===== src/rtl/mem_requester.sv =====
// Single-outstanding bus initiator between the stack core and the 16-bit word memory.
// Optional MEM_TIMEOUT_EN adds a WAIT-state watchdog that returns an error response.
module mem_requester #(
    parameter int ADDR_W       = 16,
    parameter int DATA_W       = 16,
    parameter int GUARD_CYCLES = 2
`ifdef MEM_TIMEOUT_EN
   ,parameter int TIMEOUT_CYCLES = 64
`endif
) (
    input  logic              clk,
    input  logic              rst_n,
    input  logic              req_valid,
    output logic              req_ready,
    input  logic              req_we,
    input  logic [ADDR_W-1:0] req_addr,
    input  logic [DATA_W-1:0] req_wdata,
    output logic              rsp_valid,
    output logic [DATA_W-1:0] rsp_rdata,
    output logic              rsp_err,
    output logic              busy,
    output logic              mem_w,
    output logic [ADDR_W-1:0] mem_addr,
    output logic [DATA_W-1:0] mem_wdata,
    input  logic [DATA_W-1:0] mem_rdata,
    input  logic              mem_ready
);

    localparam int GW = $clog2(GUARD_CYCLES + 1);
    localparam logic [GW-1:0] GUARD_INIT = GW'(GUARD_CYCLES - 1);

    typedef enum logic [1:0] {S_IDLE, S_GUARD, S_WAIT} state_t;

    state_t            r_state;
    state_t            w_next;
    logic              w_accept;
    logic              w_rsp;
    logic              w_timeout;
    logic [GW-1:0]     r_guard_cnt;
    logic              r_req_ready;
    logic              r_rsp_valid;
    logic              r_rsp_err;
    logic [DATA_W-1:0] r_rsp_rdata;
    logic              r_mem_w;
    logic [ADDR_W-1:0] r_mem_addr;
    logic [DATA_W-1:0] r_mem_wdata;

`ifdef MEM_TIMEOUT_EN
    localparam int TW = $clog2(TIMEOUT_CYCLES + 1);
    localparam logic [TW-1:0] TO_LAST = TW'(TIMEOUT_CYCLES - 1);
    logic [TW-1:0] r_to_cnt;
`endif

    always_comb begin
        w_next    = r_state;
        w_accept  = 1'b0;
        w_rsp     = 1'b0;
        w_timeout = 1'b0;
        case (r_state)
            S_IDLE: begin
                if (req_valid && r_req_ready) begin
                    w_accept = 1'b1;
                    w_next   = S_GUARD;
                end
            end
            S_GUARD: begin
                // memory ready is registered, so it may still reflect the previous access here
                if (r_guard_cnt == '0) w_next = S_WAIT;
            end
            S_WAIT: begin
                if (mem_ready) begin
                    w_rsp  = 1'b1;
                    w_next = S_IDLE;
                end
`ifdef MEM_TIMEOUT_EN
                else if (r_to_cnt == TO_LAST) begin
                    w_timeout = 1'b1;
                    w_next    = S_IDLE;
                end
`endif
            end
            default: w_next = S_IDLE;
        endcase
    end

    always_ff @(posedge clk or negedge rst_n) begin
        if (!rst_n) begin
            r_state     <= S_IDLE;
            r_guard_cnt <= '0;
            r_req_ready <= 1'b0;
            r_rsp_valid <= 1'b0;
            r_rsp_err   <= 1'b0;
            r_rsp_rdata <= '0;
            r_mem_w     <= 1'b0;
            r_mem_addr  <= '0;
            r_mem_wdata <= '0;
        end else begin
            r_state     <= w_next;
            r_req_ready <= (w_next == S_IDLE);
            r_rsp_valid <= w_rsp | w_timeout;
            // write strobe lasts exactly the cycle after accept
            r_mem_w     <= w_accept & req_we;
            if (w_accept) begin
                r_mem_addr  <= req_addr;
                r_mem_wdata <= req_wdata;
                r_guard_cnt <= GUARD_INIT;
            end else if (r_state == S_GUARD && r_guard_cnt != '0) begin
                r_guard_cnt <= r_guard_cnt - 1'b1;
            end
            if (w_rsp) r_rsp_rdata <= mem_rdata;
            if (w_rsp | w_timeout) r_rsp_err <= w_timeout;
        end
    end

`ifdef MEM_TIMEOUT_EN
    always_ff @(posedge clk or negedge rst_n) begin
        if (!rst_n) begin
            r_to_cnt <= '0;
        end else if (r_state == S_GUARD) begin
            r_to_cnt <= '0;
        end else if (r_state == S_WAIT && !mem_ready && r_to_cnt != TO_LAST) begin
            r_to_cnt <= r_to_cnt + 1'b1;
        end
    end
`endif

    assign req_ready = r_req_ready;
    assign rsp_valid = r_rsp_valid;
    assign rsp_rdata = r_rsp_rdata;
    assign rsp_err   = r_rsp_err;
    assign busy      = (r_state != S_IDLE);
    assign mem_w     = r_mem_w;
    assign mem_addr  = r_mem_addr;
    assign mem_wdata = r_mem_wdata;

endmodule


===== config.mk =====
export PLATFORM = asap7
export DESIGN_NAME = mem_requester
export DESIGN_NICKNAME = d
export VERILOG_FILES = /design/src/rtl/mem_requester.sv
export SDC_FILE = /design/constraint.sdc
export NUM_CORES = 1
export LEC_CHECK = 0
export ABC_AREA = 1
export BUFFER_PORTS_ARGS = -buffer_cell BUFx2_ASAP7_75t_R
export CAP_MARGIN = 20
export CORE_UTILIZATION = 50
export CORNER = TC
export DETAILED_ROUTE_END_ITERATION = 7
export PLACE_DENSITY = 0.83
export SLEW_MARGIN = 25
export SYNTH_ARGS = -nofsm -noshare
export SYNTH_HDL_FRONTEND = slang
export SYNTH_SLANG_ARGS = --single-unit

===== constraint.sdc =====
# times in ps, capacitances in fF
create_clock -name clk -period 300 [get_ports clk]
set_input_delay 15 -clock clk [delete_from_list [all_inputs] [get_ports clk]]
set_output_delay 15 -clock clk [all_outputs]
set_load 0.5 [all_outputs]

==> impl_results.md, run 1 <==
* Data required time at the worst endpoint at 341 ps
* Unrepaired setup endpoints after global routing: no
* Capture point of the worst reg-to-reg path: mem_wdata[6]$_DFFE_PN0P_
* RD Place Congestion at 0.5137
* Net switching power of the design at between 0.0004 and 0.0005 W
* Final layout net count at approximately 640
* Commonest cells in the synthesized netlist: NAND2x1, INVx1, DFFASRHQNx1
* Final Total Pwr at 0.001071 W
* Synthesized instance count at 293
* Worst Setup End Kind: flip-flop
* Biggest area consumer among synthesized cells: DFFASRHQNx1
* CTS Root Buffer Type: BUFx2
* Area used by multi-input combinational logic at 15.22 um^2
* Timing endpoint of the critical path: mem_wdata[6]$_DFFE_PN0P_
* Aggregate negative setup slack at 0 ps
* Wire length on M3 at 530 um
* Clock buffers created by TritonCTS at 5
* Maximum number of pins on one net before global-route repair at 56
* M4 wirelength from detailed routing at 77 um
* Worst clock skew on the final layout at 6.476 ps
* Number of distinct standard cells referenced by the synthesized netlist at 21
* Area taken by flip-flops and latches at roughly 21 um^2
* Diodes inserted at 0
* Antenna Nets Post-Route at 0
* Area of the mapped netlist at approximately 41 um^2
* Highest fanout seen on the critical path at 14
* Remaining max-slew budget at the tightest pin at 74.46%
* Sw Share at 40.51%
* Vias in the first global route at 3459
* Detailed Routing Iterations Pass 1 at 3
* Maximum vdd ir drop at 5.099 mV
* HPWL after detailed placement at 598.5 um
* Area of the core at roughly 80 um^2
* Count of state elements after synthesis at 55
* Reg2Reg Setup Slack at 34 ps
* Horizontal die dimension at 11.04 um
* Sequential Power Share at a little over a third
* Maximum count of clock buffers along a single path at 2
* Critical path type: flip-flop to flip-flop
* Via-per-instance ratio at 5.300
* Final critical-path setup slack at around 34 ps
* DR WL/cell at 1.473 um
* Die height at 11.04 um
* Fraction of layout cells with a size suffix above 1 at 46.00%
* Source of the worst register-to-register timing path: r_state[0]$_DFF_PN0_
* Max-cap violations at 0
* Leading cell types by total area after synthesis: DFFASRHQNx1, NAND2x1, OAI21x1, INVx1, NAND2x2
* Buffer count from post-CTS setup fixing at 0
* Async set-reset flop share out of synthesis at between 90% and 100%
* Clk pin slew, worst setup/hold paths at between 40 and 50 ps
* DP Cell Count at 511
* Initial core utilization at 51.11%
* Warning count from the yosys run at 1
* Number of port buffers at 104
* Io pins at around 110
* Pwr per Cell Area at 17040 mW/mm^2
* Post-placement cell area at 52.01 um^2
* Sequential-to-total area share from yosys stat at 51.07%
* Detailed router's first-iteration violation count at 62
* Library cell with the highest instance count after synthesis: NAND2x1
* Final hold vios at 0
* Min cycle time layout at 265.5 ps
* Clock tree from TritonCTS: done
* Relative contribution of the clock network to total power at 9.6%
* Area added between synthesis and finish at 53.89%
* Total global routing overflow at 0
* DRT Wirelength at a little under 1000 um
* Clock network latency to the later pin of the worst-skew pair at 58 ps
* Predominant post-synthesis flop cell: DFFASRHQNx1
* Leakage power of the design at between 40 and 50 nW
* Fraction of the cycle the final worst path needs at 88.51%
* Setup crit start kind: flip-flop
* Worst min-delay path category: input port to flip-flop
* Number of H-tree levels at 2
* Pre-CTS worst setup slack at 43.96 ps
* Post-Syn Area per Cell at 0.1393 um^2
* Combinational cell fraction of total power at a little over half
* Cell depth of the worst flop-to-flop path at 5
* Number of slew-limit violations in the final report at 0
* TritonCTS Sinks at 55
* CP startpoint: r_state[0]$_DFF_PN0_
* M2 Wirelength at 288 um
* Final setup viols at 0
* DIE AREA at 121.8 um^2
* Via count at 3461
* Area share of the largest cell type after synthesis at 51.07%
* Filler cell count in the final layout at 325
* Arr. time, crit path at 307 ps
* GRT Resource Usage Total at 9.531%
* DRC violation count after routing at 0
* Internal power at 0.0006370 W
* Final std cells w/o fill at 653
* Run status: complete, no violations
* Final std cell area, no fill at 62.83 um^2
* Highest attainable clock frequency at between 3 and 4 GHz
* Actual slew at the worst max-slew pin at 81.74 ps
* Cell Rows at 33
* Global-route wire length before repair at about 1500 um
==> per-stage QoR <==
step                      util [%]  hold slack, ps
after detailed placement     65.12           35.72
final                        78.66           2.182
after floorplan                  -          -6.163
after global routing         78.66          0.6197
after CTS                    75.61          -29.65
after global placement       65.12           36.06
==> what timing repair did <==
action,4_1_cts,5_1_grt
hold endpoints to repair,49,28
hold buffers,105,27
resized for setup,0,0
==> layout make-up <==
| cell class | count | share of cell area, % |
|---|---|---|
| clock inverter | 1 | 0.1392 |
| inverter | 73 | 5.268 |
| clock buffer | 7 | 1.021 |
| tap | 66 | 3.063 |
| tie | 56 | 3.899 |
| multi-input combinational | 152 | 24.23 |
| timing repair buffer | 243 | 29.19 |
| sequential | 55 | 33.19 |
==> registers in the layout, indices dropped and copies added, names as in the netlist <==
name	cells
mem_addr	16
mem_w	1
mem_wdata	16
r_guard_cnt	2
r_state	2
req_ready	1
rsp_rdata	16
rsp_valid	1
==> metal layers <==
metal  track usage (%)  share of wire (%)  vias up
M5               4.266                6.8        0
M1                   -                  -     1359
M4               2.661                8.0       71
M6                   0                  0        0
M7                   0                  0        -
M3               21.31                 55      216
M2               18.08                 30     1815
==> cell usage in the layout, fill, tap and decap left out <==
cell type,count
AND2x2,2
AND3x1,1
AO21x1,1
AOI21x1,1
BUFx10,2
BUFx12f,1
BUFx2,242
BUFx3,1
BUFx6f,4
DFFASRHQNx1,55
INVx1,70
INVx3,2
INVx4,1
INVx5,1
NAND2x1,94
NAND2x2,12
NAND3x1,2
NOR2x1,5
NOR2x2,2
OAI21x1,32
TIEHIx1,55
TIELOx1,1
==> how the worst min path moves through the flow <==
stage | to | slack (ps) | startpoint | depth (start not counted)
after floorplan | mem_addr[0]$_DFFE_PN0P_ | -6 | rst_n | 0
after global placement | mem_w$_DFF_PN0_ | 36 | req_we | 2
after detailed placement | mem_w$_DFF_PN0_ | 36 | req_we | 2
after CTS | mem_wdata[5]$_DFFE_PN0P_ | -30 | req_wdata[5] | 3
after global routing | mem_addr[7]$_DFFE_PN0P_ | 0.6 | req_addr[7] | 5
final | mem_addr[7]$_DFFE_PN0P_ | 2 | req_addr[7] | 5
==> critical path: stages, from the launching register on <==
cell and delay (ps):
DFFASRHQNx1 99, AND2x2 40, NAND2x2 36, BUFx6f 38, NAND2x1 19, NAND2x2 12
==> logic make-up (layout without fill, tap and decap cells) <==
logic type      count (synthesis)  count (layout)  synth area share [%]
simple gates                  118             118                 27.64
flops                          55              55                 51.07
buf+inv                        84             324                 11.43
other cells                     2              56                0.2143
compound gates                 34              34                 9.643
==> power by group through the flow <==
stage / logic (W) / clock network, W / registers [W]
after CTS: 0.000568 / 0.000105 / 0.000386
after global routing: 0.000614 / 0.000108 / 0.000390
after global placement: 0.000511 / 0 / 0.000392
after detailed placement: 0.000519 / 0 / 0.000394
final: 0.000582 / 0.000102 / 0.000387
after floorplan: 0.000379 / 0 / 0.000385
No activity file was read; power rests on OpenSTA's default activity.
==> run 2: changes to the inputs <==
--- a/config.mk
+++ b/config.mk
@@ -6,12 +6,14 @@
 export NUM_CORES = 1
 export LEC_CHECK = 0
 export ABC_AREA = 1
+export ABC_CLOCK_PERIOD_IN_PS = 230
 export BUFFER_PORTS_ARGS = -buffer_cell BUFx2_ASAP7_75t_R
 export CAP_MARGIN = 20
-export CORE_UTILIZATION = 50
+export CORE_MARGIN = 2.5
+export CORE_UTILIZATION = 47
 export CORNER = TC
 export DETAILED_ROUTE_END_ITERATION = 7
-export PLACE_DENSITY = 0.83
+export PLACE_DENSITY = 0.82
 export SLEW_MARGIN = 25
 export SYNTH_ARGS = -nofsm -noshare
 export SYNTH_HDL_FRONTEND = slang
==> constraint.sdc (replaced) <==
# times in ps, capacitances in fF
create_clock -name clk -period 230 [get_ports clk]
set_input_delay 11.5 -clock clk [delete_from_list [all_inputs] [get_ports clk]]
set_output_delay 11.5 -clock clk [all_outputs]
set_load 0.5 [all_outputs]
==> run 2 against run 1 <==
Effect of this change: register-to-register slack lost 29 ps; highest routed layer unchanged; critical endpoint is now mem_wdata[10]$_DFFE_PN0P_; first-iteration DRC count rose by 85%; combinational power rose by 41%; sequential cell count unchanged; via count increased by 1.8%; die area grew 68%.
==> impl_results.md, run 2 (synthesized netlist as in run 1, its figures left out) <==
* Via-per-instance ratio at between 5 and 6
* Cell depth of the worst flop-to-flop path at 6
* Remaining max-slew budget at the tightest pin at 62.23%
* Pwr per Cell Area at 22410 mW/mm^2
* Area added between synthesis and finish at 59.11%
* End of the worst hold path: mem_addr[8]$_DFFE_PN0P_
* Filler cell count in the final layout at slightly below 400
* Core occupancy in the finished layout at 78.95%
* Area used by multi-input combinational logic at roughly 15 um^2
* Min cycle time layout at 224.3 ps
* Hold Worst Slack at 2.551 ps
* Leakage power of the design at between 40 and 50 nW
* Fraction of the cycle the final worst path needs at 97.53%
* CP startpoint: r_state[0]$_DFF_PN0_
* Top library cells by usage in the layout, fill and taps aside: BUFx2, NAND2x1, INVx1
* Global-route wire length before repair at roughly 1600 um
* Maximum count of clock buffers along a single path at 2
* Worst hold stages at 5
* Actual slew at the worst max-slew pin at 120.9 ps
* Total global routing overflow at 0
* Die height at between 10 and 15 um
* Capture point of the worst reg-to-reg path: mem_wdata[10]$_DFFE_PN0P_
* Detailed router's first-iteration violation count at 115
* Final layout net count at approximately 670
* Number of port buffers at 104
* DRC violation count after routing at 0
* Clock tree from TritonCTS: done
* Run status: complete, no violations
* Horizontal die dimension at 14.32 um
* Worst min-delay path category: input port to flip-flop
* CTS Root Buffer Type: BUFx2
* GRT Resource Usage Total at under 10%
* Source of the worst register-to-register timing path: r_state[0]$_DFF_PN0_
* Number of H-tree levels at 2
* Cell with the most instances on the worst path: NAND2x1
* Critical hold path startpoint: req_addr[8]
* Area taken by flip-flops and latches at between 20 and 25 um^2
* Clock network latency to the later pin of the worst-skew pair at around 59 ps
* Cell chain of the critical path: AND2x2, NAND2x2, BUFx10, NAND2x1, NAND2x1, BUFx2
* Max-cap violations at 0
* Cell Rows at 33
* DR WL/cell at 1.631 um
* Area of the core at between 80 and 90 um^2
* Fraction of layout cells with a size suffix above 1 at approximately half
* Via count at 3524
* Aggregate negative setup slack at 0 ps
* Clock buffers created by TritonCTS at 5
* Leading cell type in the layout, fill and taps excluded: BUFx2
* Io pins at 106
* HPWL after detailed placement at 745.2 um
* DRT Wirelength at roughly 1100 um
* TritonCTS Sinks at 55
* Highest attainable clock frequency at 4.458 GHz
* Initial core utilization at 49.62%
* Setup crit start kind: flip-flop
* Final Total Pwr at approximately 0.0015 W
* Data required time at the worst endpoint at between 200 and 300 ps
* Antenna Nets Post-Route at 0
* Worst clock skew on the final layout at ~6.7 ps
* Vias in the first global route at around 3300
* Final setup viols at 0
* Reg2Reg Setup Slack at 6 ps
* Worst Setup End Kind: flip-flop
* RD Place Congestion at 0.5241
* Diodes inserted at 0
* Pre-CTS worst setup slack at 21.58 ps
* Maximum vdd ir drop at about 8.5 mV
* Maximum number of pins on one net before global-route repair at 29
* Critical path type: flip-flop to flip-flop
* Detailed Routing Iterations Pass 1 at 4
* Final critical-path setup slack at 5.678 ps
* Number of slew-limit violations in the final report at 0
* Largest stage delay, worst path at 72 ps
* Highest fanout seen on the critical path at 26
* Final hold vios at 0
* Clk pin slew, worst setup/hold paths at approximately 47 ps
* Arr. time, crit path at 267 ps
* Cell at the slowest stage of the critical path: DFFASRHQNx1
* DIE AREA at 205.0 um^2
==> run 2: how the worst max path moves through the flow <==
stage / endpoint / slack (ps) / cells after the start
2_1_floorplan: mem_wdata[4]$_DFFE_PN0P_ / 9 / 5
3_3_place_gp: mem_wdata[9]$_DFFE_PN0P_ / 25 / 6
3_5_place_dp: mem_wdata[8]$_DFFE_PN0P_ / 22 / 6
4_1_cts: mem_addr[2]$_DFFE_PN0P_ / 4 / 7
5_1_grt: mem_wdata[10]$_DFFE_PN0P_ / -0.1 / 6
6_report: mem_wdata[10]$_DFFE_PN0P_ / 6 / 6
==> run 2: critical path: cells and delay by family, from the launching register on <==
kind / cells / cell delay (ps)
buffers and inverters: 2 / 48
and+or+nand+nor: 4 / 75
DFF: 1 / 72
==> run 2: through the flow <==
stage          instance area (um^2)  instances
3_3_place_gp                  52.33        514
2_1_floorplan                 43.19        347
6_report                      64.95        681
5_1_grt                       64.95        681
4_1_cts                       60.92        629
3_5_place_dp                  52.33        514
==> run 2: layout make-up <==
class | count | area share [%]
clock buffers | 8 | 1.212
inverters | 73 | 5.095
multi-input cells | 152 | 23.43
flip-flops and latches | 55 | 32.10
well taps | 66 | 2.963
tie cells | 56 | 3.771
repair buffers | 271 | 31.43
==> run 2: power breakdown <==
group          internal, W  switching (W)  total (W)
Combinational     0.000378       0.000444   0.000823
Sequential        0.000450      0.0000433   0.000493
Clock            0.0000557      0.0000841   0.000140
==> run 2: per-layer routing <==
metal  GRT usage [%]  up-vias  routed length, um
M1                 -     1415                  -
M2             10.33     1830                305
M3             13.64      200                598
M4             3.014       79                121
M5             3.203        0                 86
M6                 0        0                  0
M7                 0        -                  0
==> run 2: what timing repair did <==
| item | 4_1_cts | 5_1_grt |
|---|---|---|
| setup buffers | 0 | 1 |
| endpoints found under the setup margin | 0 | 7 |
| hold buffers | 107 | 51 |
| hold endpoints to repair | 76 | 46 |
| gates resized for setup | 0 | 4 |
==> run 3: changes to the inputs <==
--- a/config.mk
+++ b/config.mk
@@ -10,10 +10,10 @@
 export BUFFER_PORTS_ARGS = -buffer_cell BUFx2_ASAP7_75t_R
 export CAP_MARGIN = 20
 export CORE_MARGIN = 2.5
-export CORE_UTILIZATION = 47
+export CORE_UTILIZATION = 34
 export CORNER = TC
 export DETAILED_ROUTE_END_ITERATION = 7
-export PLACE_DENSITY = 0.82
+export PLACE_DENSITY = 0.64
 export SLEW_MARGIN = 25
 export SYNTH_ARGS = -nofsm -noshare
 export SYNTH_HDL_FRONTEND = slang
==> run 3 against run 2 <==
Effect of this change: non-clock buffer count decreased by 40; sequential cell count unchanged; final cell count decreased by 4.1%.
==> impl_results.md, run 3 (synthesized netlist as in run 1, its figures left out) <==
* Leakage power of the design at 41.02 nW
* Final layout net count at 627
* Clock network latency to the later pin of the worst-skew pair at about 60 ps
* Setup crit start kind: flip-flop
* Wire length on M3 at 534 um
* M2 Wirelength at around 310 um
* Number of H-tree levels at 2
* Highest fanout seen on the critical path at 16
* Cell at the slowest stage of the critical path: DFFASRHQNx1
* Clock tree from TritonCTS: done
* Detailed router's first-iteration violation count at 30
* Area added between synthesis and finish at 52.54%
* Aggregate negative setup slack at 0 ps
* Io pins at 106
* Core occupancy in the finished layout at 54.21%
* Maximum number of pins on one net before global-route repair at 38
* Global-route wire length before repair at 1607 um
* Data required time at the worst endpoint at 271 ps
* Die height at 15.96 um
* DIE AREA at 254.6 um^2
* Vias in the first global route at 3236
* DP Cell Count at between 500 and 600
* Area used by multi-input combinational logic at 15.22 um^2
* Via-per-instance ratio at 5.092
* Run status: complete, no violations
* Number of port buffers at 104
* Unrepaired setup endpoints after global routing: no
* Largest stage delay, worst path at 69 ps
* Worst Setup End Kind: flip-flop
* Horizontal die dimension at 15.96 um
* Antenna Nets Post-Route at 0
* Area of the core at 114.9 um^2
* Highest attainable clock frequency at between 4 and 5 GHz
* Cell chain of the critical path: BUFx3, INVx3, NAND2x2, NOR2x2, INVx5, OAI21x1
* DRT Wirelength at 1043 um
* Total global routing overflow at 0
* GRT Resource Usage Total at 5.003%
* Diodes inserted at 0
* Filler cell count in the final layout at 651
* RD Place Congestion at 0.5331
* Remaining max-slew budget at the tightest pin at 74.83%
* Maximum count of clock buffers along a single path at 2
* M4 wirelength from detailed routing at 89 um
* Initial core utilization at 35.54%
* Final hold vios at 0
* Final std cells w/o fill at 653
* Worst clock skew on the final layout at 4.536 ps
* Actual slew at the worst max-slew pin at just over 80 ps
* Pwr per Cell Area at about 22000 mW/mm^2
* Fraction of layout cells with a size suffix above 1 at 44.87%
* Max-cap violations at 0
* Via count at 3325
* Worst min-delay path category: input port to async pin
* Cell Rows at 39
* Arr. time, crit path at 255 ps
* Number of gates resized after cts at 0
* CTS Root Buffer Type: BUFx4
* HPWL after detailed placement at ~780 um
* Fraction of the cycle the final worst path needs at 92.79%
* Area taken by flip-flops and latches at between 20 and 25 um^2
* Final setup viols at 0
* Min cycle time layout at 213.4 ps
* DR WL/cell at 1.597 um
* Critical path type: flip-flop to flip-flop
* Clock buffers created by TritonCTS at 5
* DRC violation count after routing at 0
* Detailed Routing Iterations Pass 1 at 4
* TritonCTS Sinks at 55
* Top library cells by usage in the layout, fill and taps aside: BUFx2, NAND2x1, INVx1
* Leading cell type in the layout, fill and taps excluded: BUFx2
* Maximum vdd ir drop at 10.42 mV
* Number of slew-limit violations in the final report at 0
* Clk pin slew, worst setup/hold paths at 31 ps
run 3: through the flow:
step | setup slack [ps] | area [um^2] | power, W | hold WS, ps
finish | 16.58 | 62.27 | 0.001391 | 0.9423
CTS | 20.21 | 61.54 | 0.001407 | -29.26
global route | 8.233 | 62.27 | 0.001459 | 0.07309
detailed placement | 19.79 | 52.71 | 0.001216 | 26.80
global placement | 23.93 | 52.71 | 0.001207 | 26.23
floorplan | 9.483 | 43.19 | 0.0009974 | -9.663
run 3: worst paths after layout:
kind / startpoint / cells after the start / end / slack (ps)
setup / recovery: r_state[1]$_DFF_PN0_ / 6 / rsp_rdata[3]$_DFFE_PN0P_ / 17
hold / removal: rst_n / 4 / mem_wdata[0]$_DFFE_PN0P_ / 0.9
setup reg to reg: r_state[1]$_DFF_PN0_ / 6 / rsp_rdata[3]$_DFFE_PN0P_ / 17
hold reg to reg: rsp_rdata[15]$_DFFE_PN0P_ / 3 / rsp_rdata[15]$_DFFE_PN0P_ / 64
max in group asynchronous: rst_n / 4 / mem_wdata[8]$_DFFE_PN0P_ / 193
min in group clk: req_addr[8] / 5 / mem_addr[8]$_DFFE_PN0P_ / 2
run 3: layer usage:
| metal | GRT usage [%] | share of wire [%] |
|---|---|---|
| M2 | 8.604 | 30 |
| M3 | 10.97 | 51 |
| M4 | 1.848 | 8.5 |
| M5 | 2.884 | 10 |
| M6 | 0 | 0 |
| M7 | 0 | 0 |
run 3: where the power goes:
part / total, W / switching [W] / internal (W)
Combinational: 0.000735 / 0.000423 / 0.000312
Sequential: 0.000494 / 0.0000425 / 0.000451
Clock: 0.000163 / 0.0000886 / 0.0000742
Total: 0.00139 / 0.000554 / 0.000837
run 3: area by class of cell:
cell class	instances	share of cell area, %
Tap cell	78	3.653
Multi-Input combinational cell	152	24.44
Inverter	73	5.315
Sequential cell	55	33.48
Tie cell	56	3.934
Clock inverter	1	0.1171
Clock buffer	7	1.428
Timing Repair Buffer	231	27.63
run 3: critical path, delay by kind of cell, from the launching register on:
| kind | cells | cell delay [ps] |
|---|---|---|
| buffers and inverters | 3 | 62 |
| AO/OA/AOI/OAI | 1 | 17 |
| flip-flops | 1 | 69 |
| AND/OR/NAND/NOR | 2 | 40 |
run 3: timing repair:
| item | CTS | global route |
|---|---|---|
| hold endpoints to repair | 67 | 5 |
| setup buffers | 0 | 0 |
| hold buffers | 108 | 10 |
